This design was run with modified .lib files in place of the original ASAP7 PDK's. Gate delays, capacitances and power were changed (see the excerpt below), so these are not the results of the original ASAP7. The PDK's .lef, .gds and wire RC files are unchanged.

[config.mk]
export PLATFORM = asap7
export DESIGN_NAME = ppdu_symbol_framer
export DESIGN_NICKNAME = d
export VERILOG_FILES = /design/src/rtl/zigbee_phy_pkg.sv /design/src/rtl/crc16_802154.sv /design/src/rtl/ppdu_symbol_framer.sv
export SDC_FILE = /design/constraint.sdc
export NUM_CORES = 1
export LEC_CHECK = 0
export ABC_CLOCK_PERIOD_IN_PS = 480
export BUFFER_PORTS_ARGS = -buffer_cell BUFx2_ASAP7_75t_R
export CAP_MARGIN = 25
export CORE_ASPECT_RATIO = 1.75
export CORE_MARGIN = 1.2
export CORE_UTILIZATION = 40
export CORNER = TC
export CTS_CLUSTER_DIAMETER = 25
export DETAILED_ROUTE_END_ITERATION = 8
export GPL_TIMING_DRIVEN = 1
export PLACE_DENSITY = 0.57
export REMOVE_ABC_BUFFERS = 1
export SLEW_MARGIN = 20
export SYNTH_ARGS = -nofsm -noshare
export SYNTH_HDL_FRONTEND = slang
export SYNTH_SLANG_ARGS = --single-unit
export TC_NLDM_LIB_FILES = /design/modified/asap7sc7p5t_AO_RVT_TT_nldm_211120.lib /design/modified/asap7sc7p5t_INVBUF_RVT_TT_nldm_220122.lib /design/modified/asap7sc7p5t_OA_RVT_TT_nldm_211120.lib /design/modified/asap7sc7p5t_SIMPLE_RVT_TT_nldm_211120.lib /design/modified/asap7sc7p5t_SEQ_RVT_TT_nldm_220123.lib
[constraint.sdc]
# times in ps, capacitances in fF
create_clock -name inClk -period 480 [get_ports inClk]
set_input_delay 96 -clock inClk [delete_from_list [all_inputs] [get_ports inClk]]
set_output_delay 96 -clock inClk [all_outputs]
set_load 1 [all_outputs]
[src/rtl/zigbee_phy_pkg.sv]
// rtl/zigbee_phy_pkg.sv - shared PPDU framer states, frame constants and CRC-16 step
package zigbee_phy_pkg;

    typedef enum logic [2:0] {
        IDLE,
        PRE,
        SFD,
        PHR,
        PAY,
        FCS,
        DONE
    } state_t;

    localparam int          PREAMBLE_SYMS = 8;
    localparam logic [7:0]  SFD_BYTE      = 8'hA7;
    localparam int          MAX_LEN       = 127;
    localparam logic [15:0] CRC_POLY      = 16'h1021;

    localparam logic [2:0]  PRE_LAST      = 3'(PREAMBLE_SYMS - 1);
    localparam logic [6:0]  FCS_MAX_LEN   = 7'(MAX_LEN - 2);

    // One byte through the x^16+x^12+x^5+1 register, data bit 0 first.
    function automatic logic [15:0] crc_byte(input logic [15:0] crc_in, input logic [7:0] data);
        logic [15:0] c;
        logic        fb;
        c = crc_in;
        for (int i = 0; i < 8; i++) begin
            fb = c[15] ^ data[i];
            c  = {c[14:0], 1'b0};
            if (fb) begin
                c = c ^ CRC_POLY;
            end
        end
        return c;
    endfunction

endpackage

[src/rtl/crc16_802154.sv]
// rtl/crc16_802154.sv - byte-wide CRC-16 accumulator with synchronous clear
module crc16_802154
    import zigbee_phy_pkg::*;
(
    input  logic        clk,
    input  logic        clr,
    input  logic        en,
    input  logic [7:0]  data,
    output logic [15:0] crc
);

    logic [15:0] crc_q;
    logic [15:0] crc_d;

    // Clear has priority so a new frame always starts from zero.
    always_comb begin
        crc_d = crc_q;
        if (clr) begin
            crc_d = '0;
        end else if (en) begin
            crc_d = crc_byte(crc_q, data);
        end
    end

    // CRC register.
    always_ff @(posedge clk) begin
        crc_q <= crc_d;
    end

    assign crc = crc_q;

endmodule

[src/rtl/ppdu_symbol_framer.sv]
// rtl/ppdu_symbol_framer.sv - PPDU to 4-bit symbol framer; PPDU_FCS_EN adds the CRC-16 FCS trailer
module ppdu_symbol_framer
    import zigbee_phy_pkg::*;
(
    input  logic       inClk,
    input  logic       inRstn,
    input  logic       inStart,
    input  logic [6:0] inLength,
    input  logic [7:0] inByte,
    input  logic       inByteValid,
    output logic       outByteReady,
    output logic [3:0] outSym,
    output logic       outSymValid,
    input  logic       inSymReady,
    output logic       outBusy,
    output logic       outDone,
    output logic       outErr
);

    state_t     state_q,     state_d;
    logic [2:0] sym_cnt_q,   sym_cnt_d;
    logic [6:0] len_q,       len_d;
    logic [6:0] fetch_cnt_q, fetch_cnt_d;
    logic [7:0] byte_q,      byte_d;
    logic       full_q,      full_d;
    logic       nib_q,       nib_d;
    logic       busy_q,      busy_d;
    logic       done_q,      done_d;
    logic       err_q,       err_d;

    logic [3:0] sym;
    logic       sym_valid;
    logic       byte_ready;
    logic       sym_xfer;
    logic       byte_xfer;
    logic       len_ok;
    logic [6:0] phr_len;

`ifdef PPDU_FCS_EN
    logic [15:0] crc;

    assign phr_len = len_q + 7'd2;
    assign len_ok  = (inLength != 7'd0) && (inLength <= FCS_MAX_LEN);

    crc16_802154 u_crc (
        .clk  (inClk),
        .clr  (!inRstn || ((state_q == IDLE) && inStart)),
        .en   (byte_xfer),
        .data (inByte),
        .crc  (crc)
    );
`else
    assign phr_len = len_q;
    assign len_ok  = (inLength != 7'd0);
`endif

    // Symbol and byte-handshake outputs decoded purely from registered state.
    always_comb begin
        sym        = 4'h0;
        sym_valid  = 1'b0;
        byte_ready = 1'b0;
        case (state_q)
            PRE: begin
                sym_valid = 1'b1;
            end
            SFD: begin
                sym_valid = 1'b1;
                sym       = sym_cnt_q[0] ? SFD_BYTE[7:4] : SFD_BYTE[3:0];
            end
            PHR: begin
                sym_valid = 1'b1;
                sym       = sym_cnt_q[0] ? {1'b0, phr_len[6:4]} : phr_len[3:0];
            end
            PAY: begin
                sym_valid  = full_q;
                sym        = nib_q ? byte_q[7:4] : byte_q[3:0];
                byte_ready = !full_q && (fetch_cnt_q != len_q);
            end
`ifdef PPDU_FCS_EN
            FCS: begin
                sym_valid = 1'b1;
                case (sym_cnt_q[1:0])
                    2'd0:    sym = crc[3:0];
                    2'd1:    sym = crc[7:4];
                    2'd2:    sym = crc[11:8];
                    default: sym = crc[15:12];
                endcase
            end
`endif
            default: begin
                sym = 4'h0;
            end
        endcase
    end

    assign sym_xfer  = sym_valid && inSymReady;
    assign byte_xfer = byte_ready && inByteValid;

    // Frame sequencing: next state, counters, holding register and status pulses.
    always_comb begin
        state_d     = state_q;
        sym_cnt_d   = sym_cnt_q;
        len_d       = len_q;
        fetch_cnt_d = fetch_cnt_q;
        byte_d      = byte_q;
        full_d      = full_q;
        nib_d       = nib_q;
        err_d       = 1'b0;
        case (state_q)
            IDLE: begin
                if (inStart) begin
                    if (len_ok) begin
                        len_d       = inLength;
                        state_d     = PRE;
                        sym_cnt_d   = 3'd0;
                        fetch_cnt_d = 7'd0;
                        full_d      = 1'b0;
                        nib_d       = 1'b0;
                    end else begin
                        err_d = 1'b1;
                    end
                end
            end
            PRE: begin
                if (sym_xfer) begin
                    if (sym_cnt_q == PRE_LAST) begin
                        state_d   = SFD;
                        sym_cnt_d = 3'd0;
                    end else begin
                        sym_cnt_d = sym_cnt_q + 3'd1;
                    end
                end
            end
            SFD: begin
                if (sym_xfer) begin
                    if (sym_cnt_q[0]) begin
                        state_d   = PHR;
                        sym_cnt_d = 3'd0;
                    end else begin
                        sym_cnt_d = sym_cnt_q + 3'd1;
                    end
                end
            end
            PHR: begin
                if (sym_xfer) begin
                    if (sym_cnt_q[0]) begin
                        state_d   = PAY;
                        sym_cnt_d = 3'd0;
                    end else begin
                        sym_cnt_d = sym_cnt_q + 3'd1;
                    end
                end
            end
            PAY: begin
                // Accept and emit never coincide: ready needs an empty register, valid a full one.
                if (byte_xfer) begin
                    byte_d      = inByte;
                    full_d      = 1'b1;
                    fetch_cnt_d = fetch_cnt_q + 7'd1;
                end
                if (sym_xfer) begin
                    if (!nib_q) begin
                        nib_d = 1'b1;
                    end else begin
                        nib_d  = 1'b0;
                        full_d = 1'b0;
                        if (fetch_cnt_q == len_q) begin
`ifdef PPDU_FCS_EN
                            state_d   = FCS;
                            sym_cnt_d = 3'd0;
`else
                            state_d   = DONE;
`endif
                        end
                    end
                end
            end
`ifdef PPDU_FCS_EN
            FCS: begin
                if (sym_xfer) begin
                    if (sym_cnt_q[1:0] == 2'd3) begin
                        state_d = DONE;
                    end else begin
                        sym_cnt_d = sym_cnt_q + 3'd1;
                    end
                end
            end
`endif
            DONE: begin
                state_d = IDLE;
            end
            default: begin
                state_d = IDLE;
            end
        endcase
        busy_d = (state_d != IDLE) && (state_d != DONE);
        done_d = (state_d == DONE);
    end

    // State register with synchronous active-low reset.
    always_ff @(posedge inClk) begin
        if (!inRstn) begin
            state_q     <= IDLE;
            sym_cnt_q   <= 3'd0;
            len_q       <= 7'd0;
            fetch_cnt_q <= 7'd0;
            byte_q      <= 8'd0;
            full_q      <= 1'b0;
            nib_q       <= 1'b0;
            busy_q      <= 1'b0;
            done_q      <= 1'b0;
            err_q       <= 1'b0;
        end else begin
            state_q     <= state_d;
            sym_cnt_q   <= sym_cnt_d;
            len_q       <= len_d;
            fetch_cnt_q <= fetch_cnt_d;
            byte_q      <= byte_d;
            full_q      <= full_d;
            nib_q       <= nib_d;
            busy_q      <= busy_d;
            done_q      <= done_d;
            err_q       <= err_d;
        end
    end

    assign outSym       = sym;
    assign outSymValid  = sym_valid;
    assign outByteReady = byte_ready;
    assign outBusy      = busy_q;
    assign outDone      = done_q;
    assign outErr       = err_q;

endmodule

[asap7_excerpts/config.mk]
# From asap7/config.mk (excerpt)
# A value set with ?= is a default, which the design's own settings replace.
export DONT_USE_CELLS          = *x1p*_ASAP7* *xp*_ASAP7*
export DONT_USE_CELLS          += SDF* ICG*
export IO_PLACER_H             ?= M4
export IO_PLACER_V             ?= M5
export MIN_ROUTING_LAYER       ?= M2
export MIN_CLK_ROUTING_LAYER   ?= M4
export MAX_ROUTING_LAYER       ?= M7
[asap7_excerpts/tech.lef]
# From asap7/lef/asap7_tech_1x_201209.lef (excerpt)
LAYER M1
  TYPE ROUTING ;
  DIRECTION VERTICAL ;
  PITCH 0.036 ;
  WIDTH 0.018 ;
END M1
LAYER M2
  TYPE ROUTING ;
  DIRECTION HORIZONTAL ;
  WIDTH 0.018 ;
  PITCH 0.045 0.036 ;
END M2
LAYER M3
  TYPE ROUTING ;
  DIRECTION VERTICAL ;
  PITCH 0.036 ;
  WIDTH 0.018 ;
END M3
LAYER M4
  TYPE ROUTING ;
  DIRECTION HORIZONTAL ;
  PITCH 0.048 ;
  WIDTH 0.024 ;
END M4
LAYER M5
  TYPE ROUTING ;
  DIRECTION VERTICAL ;
  PITCH 0.048 ;
  WIDTH 0.024 ;
END M5
LAYER M6
  TYPE ROUTING ;
  DIRECTION HORIZONTAL ;
  PITCH 0.064 ;
  WIDTH 0.032 ;
END M6
LAYER M7
  TYPE ROUTING ;
  DIRECTION VERTICAL ;
  PITCH 0.064 ;
  WIDTH 0.032 ;
  TYPE ROUTING ;
  DIRECTION VERTICAL ;
END M7
# From asap7/lef/asap7sc7p5t_28_R_1x_220121a.lef (excerpt)
SITE asap7sc7p5t
  CLASS CORE ;
  SIZE 0.054 BY 0.270 ;
END asap7sc7p5t
[asap7_excerpts/setRC.tcl]
# From asap7/setRC.tcl (excerpt)
# Resistance in kohm and capacitance in fF, per um of wire. Final timing uses extracted values instead.
set_layer_rc -layer M2 -resistance 4.62311E-02 -capacitance 1.84542E-01
set_layer_rc -layer M3 -resistance 3.63251E-02 -capacitance 1.53955E-01
set_layer_rc -layer M4 -resistance 2.03083E-02 -capacitance 1.89434E-01
set_layer_rc -layer M5 -resistance 1.93005E-02 -capacitance 1.71593E-01
set_layer_rc -layer M6 -resistance 1.18619E-02 -capacitance 1.76146E-01
set_layer_rc -layer M7 -resistance 1.25311E-02 -capacitance 1.47030E-01
set_wire_rc -signal -resistance 3.23151E-02 -capacitance 1.73323E-01
set_wire_rc -clock -resistance 5.13971E-02 -capacitance 1.44549E-01
[asap7_excerpts/modified/cells.lib]
/* modified .lib: these are not the original PDK's values */
/* Excerpt of the modified library that the flow read. Cells: for some kinds of gate, the type with
   the most instances after synthesis of run 1. Some cells of the worst setup path after synthesis
   of run 1 are included. Delay tables are given for some arcs of that path, cut to the rows and
   columns near its slews and loads. Where several tables fit an arc's edges, the slowest sets its
   delay; tables that set no delay on this path are left out. Further tables are examples, with
   their first few index points only. Units and nominal conditions, the same in each file, are given
   once. Everything else is left out. */
/* /design/modified/asap7sc7p5t_AO_RVT_TT_nldm_211120.lib (modified) */
library (asap7sc7p5t_AO_RVT_TT_nldm_211120) {
  delay_model : table_lookup;
  capacitive_load_unit (1,ff);
  leakage_power_unit : "1pW";
  time_unit : "1ps";
  voltage_unit : "1V";
  nom_voltage : 0.7;
  lu_table_template (delay_template_7x7_x1) {
    variable_1 : input_net_transition;
    variable_2 : total_output_net_capacitance;
  }
  cell (AO21x1_ASAP7_75t_R) {
    area : 0.08748;
    leakage_power () {
      value : 88.5731;
    }
    pin (Y) {
      direction : output;
      function : "(A1 * A2) + (B)";
      timing () {
        related_pin : "B";
        timing_sense : positive_unate;
        timing_type : combinational;
        when : "(!A1 * A2)";
        cell_fall (delay_template_7x7_x1) {
          index_1 ("10, 20");
          index_2 ("0.72, 1.44");
          values ( \
            "21.6172, 24.6077", \
            "24.1251, 27.0956" \
          );
        }
      }
    }
    pin (A1) {
      direction : input;
      capacitance : 0.772875;
    }
    pin (A2) {
      direction : input;
      capacitance : 0.792328;
    }
    pin (B) {
      direction : input;
      capacitance : 0.793324;
    }
  }
}
/* /design/modified/asap7sc7p5t_INVBUF_RVT_TT_nldm_220122.lib (modified) */
library (asap7sc7p5t_INVBUF_RVT_TT_nldm_211120) {
  lu_table_template (delay_template_7x7_x1) {
    variable_1 : input_net_transition;
    variable_2 : total_output_net_capacitance;
  }
  cell (BUFx2_ASAP7_75t_R) {
    area : 0.0729;
    leakage_power () {
      value : 137.79;
    }
    pin (Y) {
      direction : output;
      function : "A";
    }
    pin (A) {
      direction : input;
      capacitance : 0.769362;
    }
  }
  cell (BUFx6f_ASAP7_75t_R) {
    area : 0.1458;
    pin (Y) {
      direction : output;
      function : "A";
      timing () {
        related_pin : "A";
        timing_sense : positive_unate;
        timing_type : combinational;
        cell_fall (delay_template_7x7_x1) {
          index_1 ("20, 40");
          index_2 ("5.76, 11.52");
          values ( \
            "34.2792, 39.7802", \
            "43.2194, 48.9115" \
          );
        }
      }
    }
    pin (A) {
      direction : input;
      capacitance : 1.73213;
    }
  }
  cell (INVx1_ASAP7_75t_R) {
    area : 0.04374;
    leakage_power () {
      value : 59.8558;
    }
    pin (Y) {
      direction : output;
      function : "!A";
      timing () {
        related_pin : "A";
        timing_sense : negative_unate;
        timing_type : combinational;
        cell_rise (delay_template_7x7_x1) {
          index_1 ("5, 10, 20");
          index_2 ("0.72, 1.44");
          values ( \
            "8.35765, 11.9079", \
            "10.5262, 14.0552", \
            "14.0278, 18.475" \
          );
        }
      }
    }
    pin (A) {
      direction : input;
      capacitance : 0.737714;
    }
  }
}
/* /design/modified/asap7sc7p5t_OA_RVT_TT_nldm_211120.lib (modified) */
library (asap7sc7p5t_OA_RVT_TT_nldm_211120) {
  lu_table_template (delay_template_7x7_x1) {
    variable_1 : input_net_transition;
    variable_2 : total_output_net_capacitance;
  }
  power_lut_template (power_template_7x7_x1) {
    variable_1 : input_transition_time;
    variable_2 : total_output_net_capacitance;
  }
  cell (OA211x2_ASAP7_75t_R) {
    area : 0.11664;
    leakage_power () {
      value : 156.862;
    }
    pin (Y) {
      direction : output;
      function : "(A1 * B * C) + (A2 * B * C)";
      timing () {
        related_pin : "B";
        timing_sense : positive_unate;
        timing_type : combinational;
        when : "(A1 * A2 * C)";
        cell_fall (delay_template_7x7_x1) {
          index_1 ("20, 40, 80, 160");
          index_2 ("1.44, 2.88, 5.76");
          values ( \
            "41.7412, 45.9254, 52.6162", \
            "49.6369, 53.7657, 60.5095", \
            "64.1239, 68.3672, 75.0828", \
            "86.1921, 91.0063, 98.356" \
          );
        }
      }
      internal_power () {
        related_pin : "C";
        when : "(!A1 * A2 * B)";
        rise_power (power_template_7x7_x1) {
          index_1 ("5, 10, 20");
          index_2 ("1.44, 2.88");
          values ( \
            "0.162381, 0.167715", \
            "0.160681, 0.166135", \
            "0.159469, 0.164505" \
          );
        }
      }
    }
    pin (A1) {
      direction : input;
      capacitance : 0.663805;
    }
    pin (A2) {
      direction : input;
      capacitance : 0.702995;
    }
    pin (B) {
      direction : input;
      capacitance : 0.535584;
    }
    pin (C) {
      direction : input;
      capacitance : 0.550057;
    }
  }
}
/* /design/modified/asap7sc7p5t_SIMPLE_RVT_TT_nldm_211120.lib (modified) */
library (asap7sc7p5t_SIMPLE_RVT_TT_nldm_211120) {
  lu_table_template (delay_template_7x7_x1) {
    variable_1 : input_net_transition;
    variable_2 : total_output_net_capacitance;
  }
  power_lut_template (power_template_7x7_x1) {
    variable_1 : input_transition_time;
    variable_2 : total_output_net_capacitance;
  }
  cell (AND3x1_ASAP7_75t_R) {
    area : 0.08748;
    leakage_power () {
      value : 77.5852;
    }
    pin (Y) {
      direction : output;
      function : "(A * B * C)";
      timing () {
        related_pin : "A";
        timing_sense : positive_unate;
        timing_type : combinational;
        cell_rise (delay_template_7x7_x1) {
          index_1 ("5, 10");
          index_2 ("0.72, 1.44");
          values ( \
            "25.1887, 29.5384", \
            "26.6789, 31.083" \
          );
        }
      }
    }
    pin (A) {
      direction : input;
      capacitance : 0.861042;
    }
    pin (B) {
      direction : input;
      capacitance : 0.807402;
    }
    pin (C) {
      direction : input;
      capacitance : 0.806343;
    }
  }
  cell (NAND2x1_ASAP7_75t_R) {
    area : 0.08748;
    leakage_power () {
      value : 54.7413;
    }
    pin (Y) {
      direction : output;
      function : "(!A) + (!B)";
      internal_power () {
        related_pin : "B";
        rise_power (power_template_7x7_x1) {
          index_1 ("5, 10");
          index_2 ("0.72, 1.44");
          values ( \
            "0.145421, 0.151206", \
            "0.1397, 0.144233" \
          );
        }
      }
    }
    pin (A) {
      direction : input;
      capacitance : 1.01989;
    }
    pin (B) {
      direction : input;
      capacitance : 1.02004;
    }
  }
  cell (NAND2x2_ASAP7_75t_R) {
    area : 0.1458;
    pin (Y) {
      direction : output;
      function : "(!A) + (!B)";
      timing () {
        related_pin : "A";
        timing_sense : negative_unate;
        timing_type : combinational;
        cell_rise (delay_template_7x7_x1) {
          index_1 ("20, 40");
          index_2 ("5.76, 11.52");
          values ( \
            "34.1049, 50.106", \
            "44.5997, 60.7691" \
          );
        }
      }
    }
    pin (A) {
      direction : input;
      capacitance : 1.97971;
    }
    pin (B) {
      direction : input;
      capacitance : 2.10071;
    }
  }
  cell (NOR2x1_ASAP7_75t_R) {
    area : 0.08748;
    leakage_power () {
      value : 91.9103;
    }
    pin (Y) {
      direction : output;
      function : "(!A * !B)";
      timing () {
        related_pin : "B";
        timing_sense : negative_unate;
        timing_type : combinational;
        cell_fall (delay_template_7x7_x1) {
          index_1 ("20, 40, 80, 160");
          index_2 ("1.44, 2.88, 5.76, 11.52");
          values ( \
            "21.0644, 28.2111, 41.6046, 68.1868", \
            "27.7956, 37.2101, 51.6792, 78.1971", \
            "36.8639, 49.8482, 69.1577, 98.9977", \
            "49.489, 67.1542, 93.8485, 133.62" \
          );
        }
      }
    }
    pin (A) {
      direction : input;
      capacitance : 1.50204;
    }
    pin (B) {
      direction : input;
      capacitance : 1.52577;
    }
  }
  cell (OR3x1_ASAP7_75t_R) {
    area : 0.08748;
    leakage_power () {
      value : 92.8593;
    }
    pin (Y) {
      direction : output;
      function : "(A) + (B) + (C)";
      timing () {
        related_pin : "A";
        timing_sense : positive_unate;
        timing_type : combinational;
        cell_rise (delay_template_7x7_x1) {
          index_1 ("5, 10");
          index_2 ("0.72, 1.44");
          values ( \
            "16.897, 20.7835", \
            "19.0251, 22.9043" \
          );
        }
      }
    }
    pin (A) {
      direction : input;
      capacitance : 0.632915;
    }
    pin (B) {
      direction : input;
      capacitance : 0.591776;
    }
    pin (C) {
      direction : input;
      capacitance : 0.592082;
    }
  }
  cell (XNOR2x2_ASAP7_75t_R) {
    area : 0.16038;
    leakage_power () {
      value : 272.018;
    }
    pin (Y) {
      direction : output;
      function : "(A * B) + (!A * !B)";
      timing () {
        related_pin : "A";
        timing_sense : positive_unate;
        timing_type : combinational;
        when : "B";
        cell_rise (delay_template_7x7_x1) {
          index_1 ("5, 10, 20");
          index_2 ("1.44, 2.88, 5.76");
          values ( \
            "26.1426, 30.5545, 38.1312", \
            "27.521, 31.9323, 39.5105", \
            "30.2048, 34.6016, 42.1516" \
          );
        }
      }
    }
    pin (A) {
      direction : input;
      capacitance : 1.19637;
    }
    pin (B) {
      direction : input;
      capacitance : 1.15663;
    }
  }
}
/* /design/modified/asap7sc7p5t_SEQ_RVT_TT_nldm_220123.lib (modified) */
library (asap7sc7p5t_SEQ_RVT_TT_nldm_220123) {
  lu_table_template (delay_template_7x7) {
    variable_1 : input_net_transition;
    variable_2 : total_output_net_capacitance;
  }
  power_lut_template (passive_power_template_7x1) {
    variable_1 : input_transition_time;
  }
  cell (DFFHQNx1_ASAP7_75t_R) {
    area : 0.2916;
    leakage_power () {
      value : 142.437;
    }
    pin (QN) {
      direction : output;
      function : "IQN";
      timing () {
        related_pin : "CLK";
        timing_sense : non_unate;
        timing_type : rising_edge;
        cell_fall (delay_template_7x7) {
          index_1 ("5, 10, 20");
          index_2 ("1.44, 2.88, 5.76");
          values ( \
            "47.0851, 54.8188, 66.3752", \
            "48.7008, 56.4353, 67.9921", \
            "51.7446, 59.4775, 71.0372" \
          );
        }
      }
    }
    pin (CLK) {
      direction : input;
      capacitance : 0.688367;
      internal_power () {
        when : "(!D * !QN)";
        fall_power (passive_power_template_7x1) {
          index_1 ("5, 10");
          values ( \
            "0.321349, 0.319427" \
          );
        }
      }
    }
    pin (D) {
      direction : input;
      capacitance : 0.810292;
    }
    ff (IQN,IQNN) {
      clocked_on : "CLK";
      next_state : "!D";
    }
  }
}
(results with the modified .lib)
# --- Use of the excerpt's cells after synthesis of run 1 ---
synth_cells_by_type:
  columns: ["cell_type", "count", "area_um2"]
  rows:
  - ["DFFHQNx1", 33, 9.623]
  - ["INVx1", 26, 1.137]
  - ["OA211x2", 19, 2.216]
  - ["NAND2x1", 17, 1.487]
  - ["AO21x1", 13, 1.137]
  - ["AND3x1", 10, 0.875]
  - ["XNOR2x2", 8, 1.283]
  - ["BUFx2", 8, 0.583]
  - ["OR3x1", 7, 0.612]
  - ["NOR2x1", 6, 0.525]
  - ["BUFx6f", 1, 0.146]
  - ["NAND2x2", 1, 0.146]
  - ["types not in the excerpt (17)", 65, 7.042]
  - ["total", 214, 26.813]

# --- Cell delays on the worst setup path before layout of run 1 ---
# No wires, ideal clock.
synth_launch:
  path_kind: "reg-to-output"
  launch_clock_arrival_ps: 0.0
synth_path_arcs:
  columns: ["cell_type", "arc", "edge_in_out", "in_slew_ps", "fanout", "load_fF", "arc_delay_ps", "out_arrival_ps"]
  rows:
  - ["DFFHQNx1", "CLK->QN", "rise->fall", 0.0, 1, 1.73, 47.0, 47.0]
  - ["BUFx6f", "A->Y", "fall->fall", 25.1, 10, 9.24, 39.9, 86.9]
  - ["NAND2x2", "A->Y", "fall->rise", 22.6, 7, 5.88, 35.8, 122.8]
  - ["NOR2x1", "B->Y", "rise->fall", 51.9, 5, 3.38, 43.7, 166.5]
  - ["BUFx2", "A->Y", "fall->fall", 48.6, 10, 6.67, 61.7, 228.2]
  - ["OA211x2", "B->Y", "fall->fall", 40.1, 1, 0.79, 47.8, 276.0]
  - ["AO21x1", "B->Y", "fall->fall", 13.9, 1, 1.00, 23.8, 299.8]
synth_capture:
  arrival_ps: 299.8
  t_required_ps: 384.0
  path_slack_ps: 84.2

(results with the modified .lib)
==> results by group, run 1 <==
STA
  • Tcrit/Tclk final: 0.970
  • Slew at the pin with the worst max-slew slack: 218 ps
  • Fin. max-slew vios: 0
  • Final hold slack: 39.0 ps
  • Final setup TNS: 0 ps
  • Clock skew: 7.66 ps
  • RSZ-0062 raised after global routing: true
  • Setup violations, final: 0
  • Final Hold Viols: 0
  • Rel. slew slack: 0.318
  • Fmax: 2.15 GHz
  • Final worst path period need: 465 ps

Clock network
  • Worst-path clk slew: 58 ps
  • Root Buffer: BUFx2
  • Clock latency on the worst-skew pair: 90 ps
  • CTS Sinks: 33
  • Htree depth: 2
  • Hold Buf Count CTS: 0
  • Max clock buf depth: 2
  • Num CTS Buffers: 5
  • CTS tree: built

Detailed routing
  • Routed WL: 537 um
  • M4 routed WL: 26 um
  • DRT antenna net count: 0
  • First-pass iteration count of the detailed router: 4
  • WL/cell: 1.69 um
  • M2 wire length: 193 um
  • Via count: 1920
  • Vias per inst: 6.04
  • DRC Markers: 0
  • Routed wl M3: 285 um
  • DR iter-0 viols: 45

Hold path
  • Hold crit path type: in -> reg
  • Hold Path Depth: 2

GRT
  • GRT Util Overall: 0.0603
  • Largest net degree at the start of global routing: 38
  • Overflow after GRT: 0
  • Vias in the first global route: 1879
  • First-pass GRT wire length: 874 um

Power
  • Sw Share: 0.471
  • VDD IR max: 0.00101 V
  • Sw power: 0.0556 mW
  • Internal power: 0.0623 mW
  • Pwr Total: 0.118 mW
  • Pleak: 23.0 nW
  • Combinational Power Share: 0.205
  • Clk pwr share: 0.363
  • Sequential Power Share: 0.432
  • Cell Pwr Density: 3830 nW/um^2

Synthesis
  • Register area share after synthesis: 0.359
  • Yosys warnings: 1
  • Synth top area cells: DFFHQNx1 36%, OA211x2 8.3%, NAND2x1 5.5%
  • Post-Syn Instances: 214
  • Area share of the largest cell type after synthesis: 0.359
  • Synth cell types: 29
  • Primary FF master, synth: DFFHQNx1
  • Avg Inst Size Synth: 0.125 um^2
  • Post-Syn Area: 26.8 um^2
  • Dominant cell type by area after synthesis: DFFHQNx1
  • Post-synth ARST share: 0
  • Cell with the most instances after synthesis: DFFHQNx1
  • Most frequent cells after synthesis: 33 x DFFHQNx1, 26 x INVx1, 19 x OA211x2
  • Yosys reg bits: 33

Floorplanning
  • # IOs: 29
  • Starting density of the core: 0.417
  • Die width: 8.59 um
  • Die area: 114 um^2
  • Vert. Die Dim: 13.2 um
  • Core area: 64.3 um^2
  • Row count: 39

Cells and area
  • Fin util: 0.479
  • Final non-filler cell total: 318
  • Nets: 260
  • Synth-to-Final Area Change: 14.8%
  • Share of cells above drive strength 1: 0.421
  • ANT cells: 0

Critical path
  • R2R cell count: 5
  • Largest fanout on the critical path: 8
  • Worst Setup End Kind: primary output
  • R2R Setup Slk: 116 ps
  • Launching element type of the critical path: flip-flop
  • Required time of the critical path: 384 ps
  • Arrival @ worst endpoint: 369 ps
  • WS Path Type: reg -> out

Placement
  • Port buffer count: 28
  • HPWL Detailed: 393 um
  • Placer Congestion: 0.491
  • Dpl cells: 308

Run
  • Maxcap violations: 0

Run status
  • Status: complete, no violations
registers in the layout, indices dropped and copies added, names as in the netlist:
| register | flops |
|---|---|
| len_q | 7 |
| state_q | 3 |
| fetch_cnt_q | 7 |
| outErr | 1 |
| full_q | 1 |
| byte_q | 8 |
| outBusy | 1 |
| sym_cnt_q | 3 |
| nib_q | 1 |
| outDone | 1 |
critical path, cell delays in order (launching register included):
cell      delay, ps
DFFHQNx2         81
NAND2x2          41
NOR2x1           40
BUFx6f           50
AO32x1           35
BUFx3            29
layout by cell type, fill, tap and decap left out, drive strengths merged:
master / n
AND2: 7
AND3: 10
AND4: 9
AO21: 15
AO22: 4
AO32: 4
AOI21: 4
BUF: 37
DFFHQN: 33
INV: 28
NAND2: 18
NAND3: 1
NOR2: 6
NOR3: 1
OA21: 13
OA211: 19
OAI21: 4
OR2: 6
OR3: 7
OR4: 6
XNOR2: 8
power groups by stage:
stage / Sequential [mW] / Clock, mW / Combinational [mW]
after floorplan: 0.0529 / 0 / 0.0171
after global placement: 0.0535 / 0 / 0.0232
after detailed placement: 0.0536 / 0 / 0.0231
after CTS: 0.0510 / 0.0437 / 0.0240
after global routing: 0.0513 / 0.0464 / 0.0254
final: 0.0510 / 0.0429 / 0.0241
layout make-up:
| cell class | instances | area (um^2) |
|---|---|---|
| clock buffer | 5 | 0.365 |
| clock inverter | 2 | 0.102 |
| fill | 377 | 33.5 |
| inverter | 26 | 1.15 |
| multi-input combinational | 142 | 14.8 |
| sequential | 33 | 9.67 |
| tap | 78 | 2.27 |
| timing repair buffer | 32 | 2.46 |
path summary, 6_finish.rpt:
path,start,endpoint
worst max-delay path,state_q[1],outSym[2]
worst min register to register,byte_q[1],byte_q[1]
worst max register to register,state_q[0],nib_q
worst min-delay path,inByte[6],byte_q[6]
routing by layer:
layer | up-vias | global-route usage | part of all wire
M1 | 796 | - | -
M2 | 1031 | 0.115 | 0.36
M3 | 65 | 0.127 | 0.53
M4 | 28 | 0.0187 | 0.048
M5 | 0 | 0.0334 | 0.058
M6 | 0 | 0 | 0
M7 | - | 0 | 0
kinds of logic (layout without fill, tap and decap cells):
group | after synthesis | after routing | synth area share
buffers and inverters | 39 | 65 | 0.0903
XOR/XNOR | 8 | 8 | 0.0479
AO/OA/AOI/OAI | 63 | 63 | 0.254
AND/OR/NAND/NOR | 71 | 71 | 0.249
flip-flops | 33 | 33 | 0.359
timing repair:
action / 4_1_cts / 5_1_grt
endpoints found under the setup margin: 6 / 6
setup buffers: 1 / 2
pin swaps: 2 / 1
endpoints found under the hold margin: 0 / 0
resized for setup: 5 / 1
through the flow:
step	worst slack, ps	area [um^2]
3_3_place_gp	69.7	29.9
6_report	14.6	30.8
5_1_grt	-2.92	30.8
2_1_floorplan	76.2	25.5
3_5_place_dp	64.2	29.9
4_1_cts	-0.287	30.6
(Power assumes the default switching activity.)
==> run 2, diff against run 1 <==
--- a/config.mk
+++ b/config.mk
@@ -5,17 +5,17 @@
 export SDC_FILE = /design/constraint.sdc
 export NUM_CORES = 1
 export LEC_CHECK = 0
-export ABC_CLOCK_PERIOD_IN_PS = 480
+export ABC_CLOCK_PERIOD_IN_PS = 510
 export BUFFER_PORTS_ARGS = -buffer_cell BUFx2_ASAP7_75t_R
 export CAP_MARGIN = 25
 export CORE_ASPECT_RATIO = 1.75
 export CORE_MARGIN = 1.2
-export CORE_UTILIZATION = 40
+export CORE_UTILIZATION = 25
 export CORNER = TC
 export CTS_CLUSTER_DIAMETER = 25
 export DETAILED_ROUTE_END_ITERATION = 8
 export GPL_TIMING_DRIVEN = 1
-export PLACE_DENSITY = 0.57
+export PLACE_DENSITY = 0.39
 export REMOVE_ABC_BUFFERS = 1
 export SLEW_MARGIN = 20
 export SYNTH_ARGS = -nofsm -noshare
==> constraint.sdc (replaced) <==
# times in ps, capacitances in fF
create_clock -name inClk -period 510 [get_ports inClk]
set_input_delay 102 -clock inClk [delete_from_list [all_inputs] [get_ports inClk]]
set_output_delay 102 -clock inClk [all_outputs]
set_load 1 [all_outputs]
(results with the modified .lib)
==> run 2 against run 1 <==
Global-route usage decreased by 1.2 points. Worst hold slack improved by 11 ps. Critical path depth unchanged. Critical path type unchanged.
==> results by group, run 2 (synthesis results as in run 1) <==
Floorplanning
  • Die width: 10.2 um (+19%)
  • Row count: 50 (+28%)
  • Vert. Die Dim: 16.1 um (+22%)
  • # IOs: 29 (unchanged)
  • Die area: 165 um^2 (+45%)
  • Starting density of the core: 0.255 (-0.162)
  • Core area: 105 um^2 (+63%)

STA
  • Clock skew: 5.06 ps (-2.60 ps)
  • Final worst path period need: 490 ps
  • Slew at the pin with the worst max-slew slack: 227 ps (+8.73 ps)
  • RSZ-0062 raised after global routing: false
  • Setup violations, final: 0 (unchanged)
  • Tcrit/Tclk final: 0.961
  • Rel. slew slack: 0.291 (-0.0273)
  • Final hold slack: 49.6 ps (+10.6 ps)
  • Final Hold Viols: 0 (unchanged)
  • Fmax: 2.04 GHz
  • Fin. max-slew vios: 0 (unchanged)
  • Final setup TNS: 0 ps (unchanged)

Detailed routing
  • DRC Markers: 0 (unchanged)
  • Routed wl M3: 347 um (+22%)
  • First-pass iteration count of the detailed router: 3 (-1)
  • DRT antenna net count: 0 (unchanged)
  • DR iter-0 viols: 32 (-29%)
  • Via count: 1938 (+0.94%)
  • M2 wire length: 215 um (+11%)
  • Routed WL: 628 um (+17%)
  • M4 routed WL: 27 um (+3.8%)
  • Vias per inst: 5.68 (-5.9%)
  • WL/cell: 1.84 um (+9.1%)

Cells and area
  • Final non-filler cell total: 341 (+7.2%)
  • Most frequent cells in the layout: 33 x DFFHQNx1, 28 x BUFx2, 27 x INVx1
  • Commonest non-fill, non-tap cell in the layout: DFFHQNx1
  • Share of cells above drive strength 1: 0.411 (-0.0100)
  • Nets: 261 (+0.38%)
  • Max reg flops: 8 (unchanged)
  • Largest regs: byte_q x8, fetch_cnt_q x7, len_q x7
  • Synth-to-Final Area Change: 17.8%
  • Biggest register: byte_q
  • ANT cells: 0 (unchanged)

Clock network
  • Num CTS Buffers: 5 (unchanged)
  • Htree depth: 2 (unchanged)
  • CTS tree: built
  • Clock latency on the worst-skew pair: 89 ps (about the same)
  • Worst-path clk slew: 37 ps (-22 ps)
  • Root Buffer: BUFx4
  • Max clock buf depth: 2 (unchanged)
  • CTS Sinks: 33 (unchanged)

Placement
  • Dpl cells: 332 (+7.8%)
  • Placer Congestion: 0.556 (+13%)
  • HPWL Detailed: 470 um (+20%)
  • Port buffer count: 28 (unchanged)

GRT
  • GRT Util Overall: 0.0483 (-0.0120)
  • Overflow after GRT: 0 (unchanged)
  • Vias in the first global route: 1918 (+2.1%)
  • Largest net degree at the start of global routing: 38 (unchanged)
  • First-pass GRT wire length: 963 um (+10%)

Run
  • Maxcap violations: 0 (unchanged)

Critical path
  • Worst Setup End Kind: primary output
  • Largest fanout on the critical path: 9 (+1)
  • R2R cell count: 6 (+1)
  • Required time of the critical path: 408 ps (+24 ps)
  • WS Path Type: reg -> out
  • Arrival @ worst endpoint: 388 ps (+19 ps)
  • Launching element type of the critical path: flip-flop

Power
  • VDD IR max: 0.00116 V (+14%)
  • Cell Pwr Density: 3670 nW/um^2 (-4.1%)
  • Pleak: 23.0 nW (+0.13%)

Hold path
  • Hold Path Depth: 2 (unchanged)
  • Hold crit path type: in -> reg

Run status
  • Status: complete, no violations
-- run 2: changes by cell type in the layout (fill, tap and decap cells not counted) --
cell / before / now
BUFx4: 0 / 5
BUFx2: 32 / 28
DFFHQNx1: 30 / 33
DFFHQNx2: 3 / 0
BUFx3: 4 / 5
BUFx6f: 1 / 0
INVx1: 26 / 27
INVx2: 2 / 1
NOR2x1: 6 / 5
NOR2x2: 0 / 1
-- run 2: stage by stage --
step            util  worst slack, ps  instance area (um^2)  power, mW
2_1_floorplan      -              100                  25.5     0.0658
3_3_place_gp   0.293              106                  30.7     0.0730
3_5_place_dp   0.293              103                  30.7     0.0730
4_1_cts        0.299            0.220                  31.4      0.118
5_1_grt        0.301             3.77                  31.6      0.122
6_report       0.301             19.7                  31.6      0.116
-- run 2: worst paths after layout --
kind	from	endpoint	slack, ps
hold reg to reg	byte_q[2]	byte_q[2]	80
setup reg to reg	state_q[1]	byte_q[4]	141
hold / removal	inByte[5]	byte_q[5]	50
setup / recovery	state_q[1]	outSym[2]	20
-- run 2: repair_timing --
item | 4_1_cts | 5_1_grt
gates resized for setup | 0 | 1
endpoints found under the setup margin | 0 | 2
hold buffers | 0 | 0
setup buffers | 0 | 2
-- run 2: cell type report --
class	instances	area, um^2
sequential	33	9.62
inverter	26	1.14
clock buffer	5	0.510
clock inverter	2	0.102
multi-input combinational	142	14.8
fill	563	73.4
timing repair buffer	33	2.48
tap	100	2.92
-- run 2: worst max-delay path: stages (launching register included) --
cell      delay, ps
DFFHQNx1         73
NAND2x2          52
NOR2x2           41
BUFx3            59
AO32x1           40
BUFx2            31
-- run 2: metal layers --
metal	up-vias	part of all wire	GRT usage
M1	798	-	-
M2	1039	0.34	0.0854
M3	70	0.55	0.108
M4	31	0.043	0.0134
M5	0	0.061	0.0251
M6	0	0	0
M7	-	0	0
-- run 2: where the power goes --
part           internal (mW)  switching (mW)
combinational        0.00833          0.0156
clock                 0.0109          0.0340
sequential            0.0440         0.00323
==> run 3, diff against run 2 <==
--- a/config.mk
+++ b/config.mk
@@ -17,6 +17,7 @@
 export GPL_TIMING_DRIVEN = 1
 export PLACE_DENSITY = 0.39
 export REMOVE_ABC_BUFFERS = 1
+export SETUP_SLACK_MARGIN = 50.0
 export SLEW_MARGIN = 20
 export SYNTH_ARGS = -nofsm -noshare
 export SYNTH_HDL_FRONTEND = slang
(results with the modified .lib)
==> run 3 against run 2 <==
Power barely moved. Die area did not move. Non-clock buffer count rose by 2. Clock-buffer cell count did not move. Register-to-register slack improved by 6 ps. Final area rose by 1.2%. Critical path depth did not move. Sequential cell count did not move. Sequential power barely moved. Critical endpoint is now outSym[0]. Highest routed layer unchanged.
==> results by group, run 3 (synthesis results as in run 1) <==
Clock network
  • Max clock buf depth: 2 (unchanged)
  • CTS tree: built
  • Htree depth: 2 (unchanged)
  • Root Buffer: BUFx4
  • Worst-path clk slew: 36 ps (about the same)
  • CTS Sinks: 33 (unchanged)
  • Num CTS Buffers: 5 (unchanged)
  • Clock latency on the worst-skew pair: 89 ps (about the same)

Power
  • Pwr Total: 0.116 mW (about the same)
  • Cell Pwr Density: 3630 nW/um^2 (-1.1%)
  • VDD IR max: 0.00115 V (-1.0%)
  • Pleak: 24.0 nW (+4.2%)

STA
  • Setup violations, final: 0 (unchanged)
  • Final setup TNS: 0 ps (unchanged)
  • Tcrit/Tclk final: 0.913 (-0.0489)
  • Final WS setup: 44.6 ps (+24.9 ps)
  • Rel. slew slack: 0.278 (-0.0127)
  • Slew at the pin with the worst max-slew slack: 231 ps (+4.06 ps)
  • Final worst path period need: 465 ps (-24.9 ps)
  • RSZ-0062 raised after global routing: true
  • Final Hold Viols: 0 (unchanged)
  • Fin. max-slew vios: 0 (unchanged)
  • Fmax: 2.15 GHz (+5.4%)
  • Final hold slack: 50.5 ps (+0.929 ps)
  • Clock skew: 4.89 ps (-0.169 ps)

Cells and area
  • Nets: 263 (+0.77%)
  • Largest regs: byte_q x8, fetch_cnt_q x7, len_q x7
  • ANT cells: 0 (unchanged)
  • Share of cells above drive strength 1: 0.428 (+0.0172)
  • Design area: 32.0 um^2 (+1.2%)
  • Most frequent cells in the layout: 31 x DFFHQNx1, 27 x INVx1, 24 x BUFx2
  • Final non-filler cell total: 343 (+0.59%)
  • Synth-to-Final Area Change: 19.2%
  • Commonest non-fill, non-tap cell in the layout: DFFHQNx1
  • Biggest register: byte_q
  • Fin util: 0.305 (+0.00361)
  • Max reg flops: 8 (unchanged)

GRT
  • Vias in the first global route: 1925 (+0.36%)
  • Overflow after GRT: 0 (unchanged)
  • Largest net degree at the start of global routing: 38 (unchanged)
  • First-pass GRT wire length: 969 um (+0.62%)
  • GRT Util Overall: 0.0487 (+0.000343)

Floorplanning
  • Die area: 165 um^2 (unchanged)
  • Die width: 10.2 um (unchanged)
  • # IOs: 29 (unchanged)
  • Core area: 105 um^2 (unchanged)
  • Starting density of the core: 0.255 (unchanged)
  • Vert. Die Dim: 16.1 um (unchanged)
  • Row count: 50 (unchanged)

Detailed routing
  • DRC Markers: 0 (unchanged)
  • M4 routed WL: 25 um (-7.4%)
  • First-pass iteration count of the detailed router: 4 (+1)
  • DRT antenna net count: 0 (unchanged)
  • Max Used Layer: M5
  • M2 wire length: 213 um (-0.93%)
  • DR iter-0 viols: 25 (-22%)
  • Routed WL: 627 um (-0.16%)
  • WL/cell: 1.83 um (-0.74%)
  • Vias per inst: 5.62 (-1.1%)
  • Via count: 1927 (-0.57%)
  • Routed wl M3: 349 um (+0.58%)

Critical path
  • Arrival @ worst endpoint: 363 ps (-25 ps)
  • Required time of the critical path: 408 ps (about the same)
  • Worst Setup End Kind: primary output
  • Largest fanout on the critical path: 5 (-4)
  • R2R cell count: 6 (unchanged)
  • WS Path Type: reg -> out
  • RR Startpoint: state_q[1]
  • RR Endpoint: byte_q[4]
  • Launching element type of the critical path: flip-flop
  • R2R Setup Slk: 147 ps (+6 ps)

Placement
  • Port buffer count: 28 (unchanged)
  • Placer Congestion: 0.556 (unchanged)
  • Post-placement cell area: 30.7 um^2 (unchanged)
  • Dpl cells: 332 (unchanged)
  • HPWL Detailed: 470 um (unchanged)
  • Worst Setup Slack post-DPL: 103 ps (unchanged)

Hold path
  • Hold Path Depth: 2 (unchanged)
  • Hold crit path type: in -> reg
  • WHS Endpoint: byte_q[6]
  • Min-delay src: inByte[6]

Run
  • Maxcap violations: 0 (unchanged)

Run status
  • Status: complete, no violations
==> run 3: cell types whose count changed in the layout (fill, tap and decap cells not counted) <==
cell      previous run  this run
BUFx3                5        10
BUFx2               28        24
DFFHQNx1            33        31
DFFHQNx2             0         2
BUFx6f               0         1
NAND2x1             17        16
NAND2x2              1         2
==> run 3: worst max-delay path by stage <==
stage / from / endpoint / slack (ps) / cells past startpoint
after global routing: state_q[1] / outSym[2] / 32 / 5
after floorplan: state_q[0] / outSym[0] / 100 / 4
after detailed placement: state_q[1] / outSym[2] / 103 / 5
after global placement: state_q[1] / outSym[2] / 106 / 5
final: state_q[1] / outSym[0] / 45 / 5
after CTS: state_q[1] / outSym[2] / 28 / 5
==> run 3: report_power, final <==
group	switching (mW)	internal, mW
clock network	0.0336	0.0109
registers	0.00322	0.0440
logic	0.0159	0.00847
total	0.0527	0.0634
==> run 3: routing by layer <==
metal	vias to the layer above	global-route usage
M1	802	-
M2	1024	0.0867
M3	72	0.108
M4	29	0.0137
M5	0	0.0255
M6	0	0
M7	-	0
==> run 3: what timing repair did <==
item,in CTS,in global routing
resized for setup,7,3
endpoints found under the setup margin,5,5
hold buffers,0,0
cloned,0,0
pin swaps,2,2
setup buffers,1,3
==> run 3: critical path: stages (launching register included) <==
cell and delay, ps:
DFFHQNx2 75, NAND2x2 44, NOR2x2 41, OA211x2 57, AO21x1 26, BUFx3 28
==> run 3: area by class of cell <==
| type | instances | area, um^2 |
|---|---|---|
| inverters | 26 | 1.14 |
| repair buffers | 35 | 2.77 |
| multi-input cells | 142 | 14.9 |
| clock inverters | 2 | 0.102 |
| flip-flops and latches | 33 | 9.65 |
| fillers | 561 | 73.0 |
| well taps | 100 | 2.92 |
| clock buffers | 5 | 0.510 |
